## src/rtl/key_debounce_events.sv

```systemverilog
// Push-button conditioner: 2-flop synchroniser, 4-state debounce FSM,
// registered press/release strobes and an 8-bit wrapping press counter.
module key_debounce_events #(
  parameter int unsigned DEBOUNCE_CYCLES = 500000,
  localparam int unsigned CNT_W = $clog2(DEBOUNCE_CYCLES + 1)
) (
  input  logic       EXTCLK,
  input  logic       RST_n,
  input  logic       key_n_raw,
  output logic       key_pressed,
  output logic       press_pulse,
  output logic       release_pulse,
  output logic [7:0] press_count
);

  typedef enum logic [1:0] {
    StReleased,
    StPressPending,
    StPressed,
    StReleasePending
  } state_e;

  localparam logic [CNT_W-1:0] CntLast = CNT_W'(DEBOUNCE_CYCLES - 1);

  state_e           state_q, state_d;
  logic [CNT_W-1:0] cnt_q, cnt_d;
  logic [1:0]       sync_q;
  logic             press_pulse_q, press_pulse_d;
  logic             release_pulse_q, release_pulse_d;
  logic [7:0]       count_q, count_d;
  logic             key_s;

  // Synchroniser idles high so a released key is seen during and right after reset.
  always_ff @(posedge EXTCLK or negedge RST_n) begin
    if (!RST_n) begin
      sync_q <= 2'b11;
    end else begin
      sync_q <= {sync_q[0], key_n_raw};
    end
  end

  assign key_s = ~sync_q[1];

  always_comb begin
    state_d         = state_q;
    cnt_d           = cnt_q;
    press_pulse_d   = 1'b0;
    release_pulse_d = 1'b0;
    count_d         = count_q;
    unique case (state_q)
      StReleased: begin
        if (key_s) begin
          state_d = StPressPending;
          cnt_d   = CNT_W'(1);
        end else begin
          cnt_d = '0;
        end
      end
      StPressPending: begin
        if (!key_s) begin
          state_d = StReleased;
          cnt_d   = '0;
        end else if (cnt_q == CntLast) begin
          state_d       = StPressed;
          cnt_d         = '0;
          press_pulse_d = 1'b1;
          count_d       = count_q + 8'd1;
        end else begin
          cnt_d = cnt_q + 1'b1;
        end
      end
      StPressed: begin
        if (!key_s) begin
          state_d = StReleasePending;
          cnt_d   = CNT_W'(1);
        end else begin
          cnt_d = '0;
        end
      end
      StReleasePending: begin
        if (key_s) begin
          state_d = StPressed;
          cnt_d   = '0;
        end else if (cnt_q == CntLast) begin
          state_d         = StReleased;
          cnt_d           = '0;
          release_pulse_d = 1'b1;
        end else begin
          cnt_d = cnt_q + 1'b1;
        end
      end
      default: begin
        state_d = StReleased;
        cnt_d   = '0;
      end
    endcase
  end

  always_ff @(posedge EXTCLK or negedge RST_n) begin
    if (!RST_n) begin
      state_q         <= StReleased;
      cnt_q           <= '0;
      press_pulse_q   <= 1'b0;
      release_pulse_q <= 1'b0;
      count_q         <= 8'd0;
    end else begin
      state_q         <= state_d;
      cnt_q           <= cnt_d;
      press_pulse_q   <= press_pulse_d;
      release_pulse_q <= release_pulse_d;
      count_q         <= count_d;
    end
  end

  assign key_pressed   = (state_q == StPressed) || (state_q == StReleasePending);
  assign press_pulse   = press_pulse_q;
  assign release_pulse = release_pulse_q;
  assign press_count   = count_q;

endmodule

```

## config.mk

```make
export PLATFORM = ihp-sg13g2
export DESIGN_NAME = key_debounce_events
export DESIGN_NICKNAME = d
export VERILOG_FILES = /design/src/rtl/key_debounce_events.sv
export SDC_FILE = /design/constraint.sdc
export NUM_CORES = 1
export LEC_CHECK = 0
export BUFFER_PORTS_ARGS = -buffer_cell sg13g2_buf_1
export CAP_MARGIN = 20
export CORE_MARGIN = 20
export CORE_UTILIZATION = 45
export CTS_BUF_LIST = sg13g2_buf_16
export DETAILED_ROUTE_END_ITERATION = 6
export GPL_TIMING_DRIVEN = 0
export PLACE_DENSITY = 0.63
export SYNTH_ARGS = -nofsm -noshare
export SYNTH_HDL_FRONTEND = slang
export SYNTH_SLANG_ARGS = --single-unit
```

## constraint.sdc

```tcl
create_clock -name EXTCLK -period 1.3 [get_ports EXTCLK]
set_input_delay 0.325 -clock EXTCLK [delete_from_list [all_inputs] [get_ports EXTCLK]]
set_output_delay 0.325 -clock EXTCLK [all_outputs]
set_load 0.02 [all_outputs]
```

; ---- Word level (Yosys, flattened, before mapping)
; Index checks and enable logic that the tools add are counted.
[word_totals]
regBits = 33
in_bits = 3
output_inout_bits = 11
wordCells = 39
[op_classes]
addsub = 2
eq_ne = 8
mux = 18
n_bitwise = 1
n_reduce_logical = 4
[op_table]
columns = operator, count
row1 = case mux 19 bit (4 select lines), 1
row2 = 2-to-1 mux 19 bit, 3
row3 = adder 19 x 1 -> 19 bit (second input constant), 1
row4 = == test 19 bit (second input constant), 1
row5 = 2-to-1 mux 2 bit, 6
row6 = adder 8 x 1 -> 8 bit (second input constant), 1
row7 = case mux 2 bit (4 select lines), 1
row8 = 2-to-1 mux 1 bit, 7
row9 = != test 3 bit (second input constant), 2
row10 = == test 2 bit (second input constant), 2
row11 = != test 2 bit (second input constant), 2
row12 = AND reduction 4 bit, 1
row13 = AND reduction 3 bit, 1
row14 = == test 2 x 1 -> 1 bit (second input constant), 1
row15 = logical NOT 2 bit, 1
row16 = logical OR 1 bit, 1
row17 = NOT 1 bit, 1

; ---- Depth between registers and ports, before layout
; Gate-level depths: netlist (run 1).
[depth]
depth_word = 4
depth_mapped = 6
depth_no_buf = 4

; ---- Least setup slack after synthesis (run 1)
; OpenSTA, ideal clock, no wires.
[synth_timing]
path_type = register to register
start = register cnt_q[1]
end = register cnt_q[17]
setup_time_ns = 0.138
arrival_time_ns = 1.060
required_ns = 1.162
setup_slack_ns = 0.102
stages_incl_launch_ff = 6
n_path_buf = 1
synth_period_minus_slack_ns = 1.198
path_cell_list = dfrbpq_1 > nand4_1 > buf_2 > nor4_1 > mux2_1 > nor4_1
[synth_between]
elab_chain_len = 4
elab_cells_between_ends = 6
cone_classes = 1 x add/sub / 1 x eq/ne / 4 x mux
[synth_lines]
columns = item, line
row1 = "start, declared", 26  ; logic [CNT_W-1:0] cnt_q, cnt_d;
row2 = "start signal, assigned", 108  ; cnt_q <= cnt_d;
row3 = adder 19 x 1 -> 19 bit / == test 19 bit (equally long branches), --
row4 = 2-to-1 mux 19 bit (*), "63, 84"
row5 = "2-to-1 mux 19 bit, on equally long branches", "81, 60"
row6 = case mux 19 bit (4 select lines) (*), 50  ; unique case (state_q)
row7 = named net cnt_d[17], 26
; Mark *: on every way through the listed nets, which the timed path passes. The rest lies on a longest branch.
; A chain may end at the register's enable or synchronous reset.

; ---- Worst setup path after layout (run 1)
[layout_timing]
start = register cnt_q[3]
end = register state_q[1]
[layout_between]
elab_chain_len = 3
elab_cells_between_ends = 4
cone_classes = 3 x eq/ne / 1 x reduce/logical
[layout_lines]
columns = item, line
row1 = == test 19 bit (*), "63, 84"
row2 = != test 3 bit (no source line), --
row3 = AND reduction 4 bit (no source line) (*), --
row4 = "end signal, assigned", 101  ; state_q <= StReleased;
row5 = "end signal, assigned", 107  ; state_q <= state_d;
row6 = "end, declared", 25  ; state_e state_q, state_d;
; Mark *: on every way between the ends. The rest lies on a longest branch, timed or not.

==> results of run 1 <==
repair_timing:
action                     4_1_cts  5_1_grt
gates cloned                     0        0
setup endpoints to repair       16       24
setup buffers                    4        3
pin swaps                        1        1
gates resized for setup          3       12
flip-flops by register name (all words and copies together) (netlist names):
name           cells
sync_q             2
press_pulse        1
cnt_q             19
press_count        8
state_q            2
release_pulse      1
Yosys cell counts:
| cell | count |
|---|---|
| and2_1 | 2 |
| dfrbpq_1 | 33 |
| nor2_1 | 19 |
| nor4_2 | 1 |
| buf_1 | 6 |
| xnor2_1 | 11 |
| nand3_1 | 8 |
| nand2_1 | 6 |
| nor3_1 | 9 |
| inv_1 | 8 |
| xor2_1 | 14 |
| buf_8 | 2 |
| nand2b_1 | 1 |
| mux2_1 | 2 |
| a221oi_1 | 1 |
| and4_1 | 2 |
| and3_1 | 2 |
| or4_1 | 1 |
| a21o_1 | 1 |
| nor4_1 | 14 |
| buf_2 | 2 |
| nand4_1 | 15 |
| nor2b_1 | 4 |
| a21oi_1 | 1 |
worst max path at each step:
stage | startpoint | endpoint | slack [ns] | depth (start not counted)
after global placement | RST_n | cnt_q[9]$_DFF_PN0_ | -0.04 | 1
after detailed placement | cnt_q[4]$_DFF_PN0_ | cnt_q[17]$_DFF_PN0_ | -0.12 | 6
after floorplan | cnt_q[1]$_DFF_PN0_ | cnt_q[17]$_DFF_PN0_ | 0.10 | 5
after global routing | cnt_q[3]$_DFF_PN0_ | state_q[1]$_DFFE_PN0P_ | -0.02 | 6
after CTS | cnt_q[0]$_DFF_PN0_ | press_count[5]$_DFFE_PN0P_ | 0.03 | 6
final | cnt_q[3]$_DFF_PN0_ | state_q[1]$_DFFE_PN0P_ | 0.06 | 6
power breakdown:
group | internal [µW] | total (µW) | switching (µW)
registers | 1380 | 1390 | 5.20
logic | 11.8 | 39.2 | 27.4
clock network | 1020 | 1390 | 375
placed cells by master (no fill, tap or decap):
cell type,count
nor2b_1,4
buf_16,9
nor3_2,1
inv_1,15
nor2_1,19
nor4_1,10
dfrbpq_2,3
buf_1,28
nand3_1,8
xnor2_1,11
buf_4,3
and4_1,2
mux2_1,2
buf_2,6
a221oi_1,1
buf_8,2
or4_1,1
a21oi_1,1
and2_1,2
nor3_1,8
and3_1,2
nand2b_1,1
nor4_2,5
nand2_1,6
dfrbpq_1,30
a21o_1,1
xor2_1,14
nand4_1,15
layer usage:
metal	vias to the layer above	wire length, µm	track usage
Metal2	577	2830	0.139
Metal5	-	0	0
Metal1	692	-	-
Metal4	0	89	0
Metal3	17	2090	0.0752
logic make-up after synthesis:
family | synth area share
buffers and inverters | 0.0506
AND/OR/NAND/NOR | 0.268
flip-flops | 0.537
multiplexers | 0.0121
XOR/XNOR | 0.121
AO/OA/AOI/OAI | 0.0121
worst register-to-register path: stages, from the launching register on:
cell	delay, ns
dfrbpq_1	0.20
and4_1	0.19
buf_8	0.09
nand4_1	0.14
buf_1	0.12
or4_1	0.23
mux2_1	0.16
final cells by class:
type / instances / area share
inverters: 8 / 0.0116
clock buffers: 9 / 0.109
clock inverters: 7 / 0.0102
multi-input cells: 114 / 0.344
plain buffers: 10 / 0.0309
repair buffers: 29 / 0.0619
flip-flops and latches: 33 / 0.432
per-stage QoR:
step                       util  cells  total power (µW)  worst slack (ns)  hold slack [ns]
after floorplan               -    165              1410             0.102            0.184
after global placement    0.503    178              1430           -0.0422            0.188
after detailed placement  0.514    187              1430            -0.117            0.193
after CTS                 0.595    207              2840            0.0294            0.199
after global routing      0.608    210              2900           -0.0151            0.200
final                     0.608    210              2820            0.0555            0.197
==> metrics.yaml, run 1 <==
status: "finished clean"
ys_seq_area_frac: 0.537
relSlewSlack: 0.867
hold_violations: 0
fmax_ghz: 0.804
port_buffers: 13
grt_pass1_wl_um: 8110
clkTransAtPathRegs_ns: 0.02
numCtsBuffers: 9
route.vias.total: 1286
worst_slew_pin_slew_ns: 0.334
min_from: "sync_q[0]$_DFF_PN1_"
fin_nets: 208
syn_area_per_cell_um2: 18.2
reg2reg_slack_ns: 0.06
hold_path_end: "sync_q[1]$_DFF_PN1_"
finalSetupViolCount: 0
tns_ns: 0
syn_area_um2: 3010
slowest_stage: "or4_1"
synth_warnings: 1
h-tree-depth: 3
root_buffer: "buf_16"
drive_above_1_share: 0.138
drtIter0Drc: 54
grt-ovfl-total: 0
synthCells: 165
seq_area_um2: 1620
routed_wirelength_um: 5000
worst_path_largest_cell_delay_ns: 0.23
ios: 14
die-area_um2: 14800
clk_path_buf_depth: 2
start_util: 0.488
synth_top_area_share: 0.537
multi_input_area_um2: 1290
r2r_end: "state_q[1]$_DFFE_PN0P_"
grt_pass1_vias: 1289
antenna_found_initial: 0
fill_cells: 312
final.min_clock_period_ns: 1.24
diodes: 0
drv_fanout: 0
irDropWorstVdd_mv: 5.41
r2r_start: "cnt_q[3]$_DFF_PN0_"
crit_type: "reg -> reg"
hp-class: "reg -> reg"
critPathBufInv: 2
worstSkewPairLatency_ns: 0.16
yosysTopAreaCell: "dfrbpq_1"
gp_congestion: 0.480
power.density_nw_per_um2: 752
vias_per_cell: 6.12
final_cell_area_um2: 3750
synth.area.top_cells: "dfrbpq_1 54%, xor2_1 6.8%, nand4_1 5.4%, xnor2_1 5.3%, nor4_1 5.1%"
drv_slew: 0
required_ns: 1.34
syn-num-nets: 168
worstPathMaxFanout: 7
arrival_ns: 1.28
synth_cell_types: 24
cts_hold_buf: 0
cts_tree: "done"
endpoint_kind: "flip-flop"
num_rows: 20
syn_to_final_growth_pct: 24.7
dieWidth_um: 122
coreArea_um2: 6170
grt_max_degree: 9
wire_per_inst_um: 23.8
cpLargestDelayFamily: "simple AND/OR/NAND/NOR gates"
tapCellCount: 0
cellLeakagePower_uw: 0.174
die_h_um: 122
antenna_left: 0
drc_errors: 0
cp_cell_sequence: "and4_1, buf_8, nand4_1, buf_1, or4_1, mux2_1"
finClkSkew_ns: 0.00166
track_usage: 0.0517
min_path_cells: 0
clock_sinks: 33
fin_crit_sh: 0.957
ys_ff_latch: 33
drv_cap: 0
dpl.hpwl_um: 3530
reg2reg_depth: 6
place_area_um2: 3170
start_kind: "flip-flop"
drtPass1Iterations: 4
Note: power is estimated with default switching activity, not from simulation.
==> run 2: changes to the inputs <==
- ABC_AREA: default -> 1
- PLACE_DENSITY: 0.63 -> 0.64
==> metrics.yaml, run 2 <==
stdcell_count: 231  # +10%
cpLargestDelayFamily: "simple AND/OR/NAND/NOR gates"
die-area_um2: 14000  # -5.9%
fill_cells: 260  # -17%
yosysMostFrequentCell: "dfrbpq_1"
dpl.hpwl_um: 3170  # -10%
rsz0062_at_grt: "true"
final.min_clock_period_ns: 1.54  # +0.299 ns
worst_slew_pin_slew_ns: 0.229  # -0.104 ns
track_usage: 0.0528  # +0.00116
grt_pass1_wl_um: 8440  # +4.0%
synth_cell_types: 18  # -25%
drtPass1Iterations: 4  # unchanged
tapCellCount: 0  # unchanged
seq_area_um2: 1620  # +0.11%
die_h_um: 118  # -3.0%
dieWidth_um: 118  # -3.0%
worstPathMaxFanout: 5  # -2
final_cell_area_um2: 3700  # -1.4%
worst_slack_ns: -0.243  # -0.299 ns
irDropWorstVdd_mv: 5.22  # -3.4%
drv_fanout: 0  # unchanged
fin_nets: 229  # +10%
regMostFlops: "cnt_q"
worst_path_largest_cell_delay_ns: 0.18  # -0.05 ns
grt_max_degree: 9  # unchanged
hp-class: "reg -> reg"
synthCells: 165  # unchanged
yosysTopAreaCell: "dfrbpq_1"
fin_crit_sh: 1.19  # +0.230
syn_to_final_growth_pct: 34.7
syn_area_um2: 2750  # -8.7%
slowest_stage: "dfrbpq_2"
routed_wirelength_um: 4930  # -1.5%
root_buffer: "buf_16"
drc_errors: 0  # unchanged
antenna_left: 0  # unchanged
grt-ovfl-total: 0  # unchanged
coreArea_um2: 5580  # -9.5%
fmax_ghz: 0.648  # -19%
crit_type: "reg -> reg"
finalSetupViolCount: 9  # +9
clk_path_buf_depth: 2  # unchanged
dp_cells: 184  # -1.6%
synth_top_area_share: 0.589  # +0.0514
hold_violations: 0  # unchanged
reg2reg_slack_ns: -0.24  # -0.30 ns
post-route-util: 0.662  # +0.0542
required_ns: 1.32  # -0.02 ns
cp_cell_sequence: "nand3_1, nor3_2, nand4_1, buf_2, nor3_2, nand4_1, nor3_2, nand4_1, a21oi_1"
endpoint_kind: "flip-flop"
critPathBufInv: 1  # -1
grt_pass1_vias: 1429  # +11%
numCtsBuffers: 9  # unchanged
diodes: 0  # unchanged
relSlewSlack: 0.909  # +0.0416
place_area_um2: 2890  # -8.9%
wire_per_inst_um: 21.3  # -10%
start_kind: "flip-flop"
layout_commonest_cell: "buf_1"
ys_seq_area_frac: 0.589  # +0.0514
drtIter0Drc: 86  # +59%
drv_cap: 0  # unchanged
tns_ns: -1.65  # -1.65 ns
route.vias.total: 1347  # +4.7%
cts_hold_buf: 0  # unchanged
port_buffers: 13  # unchanged
drv_slew: 0  # unchanged
syn_area_per_cell_um2: 16.6  # -8.7%
ys.flop_type: "dfrbpq_1"
start_util: 0.492  # +0.00394
synth.area.top_cells: "dfrbpq_1 59%, nor2_1 8.5%, nor3_1 6.6%, inv_1 5.4%, nand4_1 3.2%"
clkTransAtPathRegs_ns: 0.02  # about the same
antenna_found_initial: 0  # unchanged
multi_input_area_um2: 1090  # -16%
worstSkewPairLatency_ns: 0.16  # about the same
vias_per_cell: 5.83  # -4.8%
drive_above_1_share: 0.238  # +0.100
syn-num-nets: 168  # unchanged
gp_congestion: 0.467  # -2.7%
ys_ff_latch: 33  # unchanged
synth_warnings: 1  # unchanged
ios: 14  # unchanged
status: "complete, but fails checks"
num_rows: 19  # -5.0%
finClkSkew_ns: 0.00390  # +0.00225 ns
largest_register_ffs: 19  # unchanged
ys_top_cells_by_count: "33 x dfrbpq_1, 32 x nor2_1, 27 x inv_1, 20 x nor3_1, 10 x nand2_1"
h-tree-depth: 3  # unchanged
clock_sinks: 33  # unchanged
power.density_nw_per_um2: 760  # +1.0%
arrival_ns: 1.56  # +0.28 ns
cellLeakagePower_uw: 0.144  # -17%
final_cell_mix: "42 x buf_1, 30 x inv_1, 29 x dfrbpq_1"
cts_tree: "done"
violations: "negative setup slack"
[run 2: worst paths after layout]
| path | cells after the start | start | endpoint |
|---|---|---|---|
| worst min-delay path | 0 | sync_q[0]$_DFF_PN1_ | sync_q[1]$_DFF_PN1_ |
| worst min register to register | 0 | sync_q[0]$_DFF_PN1_ | sync_q[1]$_DFF_PN1_ |
| worst max-delay path | 9 | cnt_q[1]$_DFF_PN0_ | cnt_q[18]$_DFF_PN0_ |
| max in group asynchronous | 4 | RST_n | press_count[0]$_DFFE_PN0P_ |
| worst max register to register | 9 | cnt_q[1]$_DFF_PN0_ | cnt_q[18]$_DFF_PN0_ |
| min in group asynchronous | 2 | RST_n | state_q[0]$_DFFE_PN0P_ |
[run 2: cell families after synthesis]
| family | share of synthesized area |
|---|---|
| simple gates | 0.298 |
| flops | 0.589 |
| xor+xnor | 0.0476 |
| buf+inv | 0.0561 |
| compound gates | 0.00991 |
[run 2: where the power goes]
| group | switching (µW) | total [µW] | internal, µW |
|---|---|---|---|
| Sequential | 3.89 | 1390 | 1380 |
| Clock | 369 | 1390 | 1020 |
| Combinational | 26.3 | 35.2 | 8.87 |
[run 2: worst reg2reg max path, stage delays in order (launching register included)]
cell and delay [ns]:
dfrbpq_2 0.18, nand3_1 0.15, nor3_2 0.13, nand4_1 0.11, buf_2 0.11, nor3_2 0.11, nand4_1 0.16, nor3_2 0.18
nand4_1 0.17, a21oi_1 0.10
[run 2: area by class of cell]
class | instances | area share
Clock buffer | 9 | 0.110
Sequential cell | 33 | 0.439
Buffer | 1 | 0.00196
Inverter | 27 | 0.0417
Multi-Input combinational cell | 104 | 0.294
Timing Repair Buffer | 50 | 0.103
Clock inverter | 7 | 0.0103
[run 2: metal layers]
metal | vias to the layer above | wire, µm | global-route usage | part of all wire
Metal1 | 695 | - | - | -
Metal2 | 631 | 2850 | 0.139 | 0.58
Metal3 | 21 | 2010 | 0.0798 | 0.41
Metal4 | 0 | 72 | 0 | 0.015
Metal5 | - | 0 | 0 | 0
[run 2: per-stage QoR]
step           hold WS (ns)  setup slack, ns  power (µW)
2_1_floorplan         0.184           -0.126        1410
3_3_place_gp          0.192           -0.359        1420
3_5_place_dp          0.191           -0.387        1430
4_1_cts               0.197           -0.285        2830
5_1_grt               0.202           -0.398        2870
6_report              0.196           -0.243        2810
[run 2: what timing repair did]
| item | CTS | global route |
|---|---|---|
| pin swaps | 11 | 16 |
| setup buffers | 57 | 15 |
| resized for setup | 24 | 15 |
| endpoints found under the setup margin | 13 | 21 |
==> run 3: changes to the inputs <==
- CELL_PAD_IN_SITES_DETAIL_PLACEMENT: default -> 1
- CELL_PAD_IN_SITES_GLOBAL_PLACEMENT: default -> 2
- CORE_UTILIZATION: 45 -> 25
- PLACE_DENSITY: 0.64 -> 0.54
- TNS_END_PERCENT: default -> 5
==> metrics.yaml, run 3 (synthesis results as in run 2) <==
violations: "negative setup slack"
regMostFlops: "cnt_q"
tapCellCount: 0  # unchanged
port_buffers: 13  # unchanged
place_area_um2: 2890  # +0.19%
dpl.hpwl_um: 3920  # +24%
cts_tree: "done"
finalSetupViolCount: 9  # unchanged
fmax_ghz: 0.683  # +5.4%
drv_cap: 0  # unchanged
dp_cells: 185  # +0.54%
die-area_um2: 21000  # +50%
vias_per_cell: 5.76  # -1.2%
worstPathMaxFanout: 5  # unchanged
drtPass1Iterations: 4  # unchanged
drive_above_1_share: 0.164  # -0.0745
wire_per_inst_um: 24.8  # +16%
drv_fanout: 0  # unchanged
stdcell_count: 214  # -7.4%
clk_path_buf_depth: 2  # unchanged
largest_register_ffs: 19  # unchanged
worstSkewPairLatency_ns: 0.16  # about the same
grt_max_degree: 9  # unchanged
final.min_clock_period_ns: 1.46  # -0.0790 ns
cpMostUsedCell: "nor2_2"
hold_violations: 0  # unchanged
antenna_found_initial: 0  # unchanged
fin_nets: 212  # -7.4%
routed_wirelength_um: 5300  # +7.6%
start_kind: "flip-flop"
start_util: 0.257  # -0.235
h-tree-depth: 3  # unchanged
route.vias.total: 1233  # -8.5%
antenna_left: 0  # unchanged
relSlewSlack: 0.881  # -0.0279
status: "complete, but fails checks"
drc_errors: 0  # unchanged
crit_type: "reg -> reg"
rsz0062_at_grt: "true"
arrival_ns: 1.50  # -0.06 ns
layout_commonest_cell: "buf_1"
cellLeakagePower_uw: 0.449  # +210%
die_h_um: 145  # +23%
syn_to_final_growth_pct: 27.5
diodes: 0  # unchanged
numCtsBuffers: 9  # unchanged
finClkSkew_ns: 0.00166  # -0.00225 ns
power.density_nw_per_um2: 807  # +6.3%
hp-class: "reg -> reg"
drtIter0Drc: 66  # -23%
clock_sinks: 33  # unchanged
track_usage: 0.0368  # -0.0160
irDropWorstVdd_mv: 5.73  # +9.7%
slowest_stage: "dfrbpq_2"
num_rows: 27  # +8
worst_slew_pin_slew_ns: 0.299  # +0.0699 ns
grt-ovfl-total: 0  # unchanged
coreArea_um2: 10700  # +91%
dieWidth_um: 145  # +23%
final_cell_mix: "34 x buf_1, 33 x inv_1, 27 x nor2_1, 27 x dfrbpq_1, 18 x nor3_1"
cp_cell_sequence: "nand3_1, buf_1, nor2_2, nand4_1, nor2_2, nand2_2, nor2_2, nand2_2, nor2b_2, nand3_1, xnor2_1"
endpoint_kind: "flip-flop"
worst_path_largest_cell_delay_ns: 0.18  # about the same
fin_crit_sh: 1.13  # -0.0608
drv_slew: 0  # unchanged
cts_hold_buf: 0  # unchanged
final_cell_area_um2: 3500  # -5.3%
gp_congestion: 0.490  # +4.9%
grt_pass1_wl_um: 8680  # +2.9%
root_buffer: "buf_16"
clkTransAtPathRegs_ns: 0.02  # about the same
required_ns: 1.34  # +0.02 ns
grt_pass1_vias: 1375  # -3.8%
ios: 14  # unchanged
worst_slack_ns: -0.164  # +0.0790 ns
-- run 3: cell count changes in the layout (fill, tap and decap cells not counted), sizes merged --
| cell | previous run | this run |
|---|---|---|
| buf | 60 | 43 |
-- run 3: worst paths after layout --
path / startpoint / endpoint / slack [ns] / cells after the start
max: cnt_q[2]$_DFF_PN0_ / press_count[4]$_DFFE_PN0P_ / -0.16 / 11
min: sync_q[0]$_DFF_PN1_ / sync_q[1]$_DFF_PN1_ / 0.19 / 0
max reg2reg: cnt_q[2]$_DFF_PN0_ / press_count[4]$_DFFE_PN0P_ / -0.16 / 11
min reg2reg: sync_q[0]$_DFF_PN1_ / sync_q[1]$_DFF_PN1_ / 0.19 / 0
max in group asynchronous: RST_n / cnt_q[0]$_DFF_PN0_ / 0.23 / 4
min in group asynchronous: RST_n / cnt_q[4]$_DFF_PN0_ / 0.49 / 2
-- run 3: report_power, final --
part | internal, µW | total, µW | switching, µW
clock network | 1020 | 1410 | 385
registers | 1380 | 1390 | 3.07
logic | 9.23 | 36.7 | 27.4
total | 2410 | 2830 | 416
-- run 3: what timing repair did --
item	CTS	global route
pin swaps	9	13
setup buffers	9	4
gates resized for setup	9	10
endpoints found under the setup margin	15	17
-- run 3: layout make-up --
| type | count | area (µm²) |
|---|---|---|
| flip-flops and latches | 33 | 1630 |
| multi-input cells | 104 | 1030 |
| plain buffers | 1 | 7.26 |
| fillers | 766 | 7180 |
| clock inverters | 7 | 38.1 |
| clock buffers | 9 | 408 |
| inverters | 27 | 149 |
| repair buffers | 33 | 240 |
-- run 3: stage by stage --
| step | setup WS (ns) | total power, µW | utilization | TNS, ns | hold slack (ns) |
|---|---|---|---|---|---|
| 2_1_floorplan | -0.128 | 1410 | - | -0.495 | 0.184 |
| 3_3_place_gp | -0.449 | 1420 | 0.266 | -6.17 | 0.188 |
| 3_5_place_dp | -0.476 | 1430 | 0.271 | -3.68 | 0.185 |
| 4_1_cts | -0.323 | 2860 | 0.322 | -2.21 | 0.193 |
| 5_1_grt | -0.370 | 2910 | 0.328 | -3.34 | 0.193 |
| 6_report | -0.164 | 2830 | 0.328 | -0.878 | 0.190 |
-- run 3: metal layers --
| metal | track usage | wire length [µm] | up-vias |
|---|---|---|---|
| Metal5 | 0 | 0 | - |
| Metal1 | - | - | 663 |
| Metal2 | 0.0981 | 3030 | 559 |
| Metal4 | 0 | 89 | 0 |
| Metal3 | 0.0545 | 2180 | 11 |
-- run 3: worst max-delay path, delay by kind of cell (launching register included) --
family / cells / cell delay (ns)
XOR/XNOR: 1 / 0.11
AND/OR/NAND/NOR: 9 / 0.95
buffers and inverters: 1 / 0.11
flip-flops: 1 / 0.18
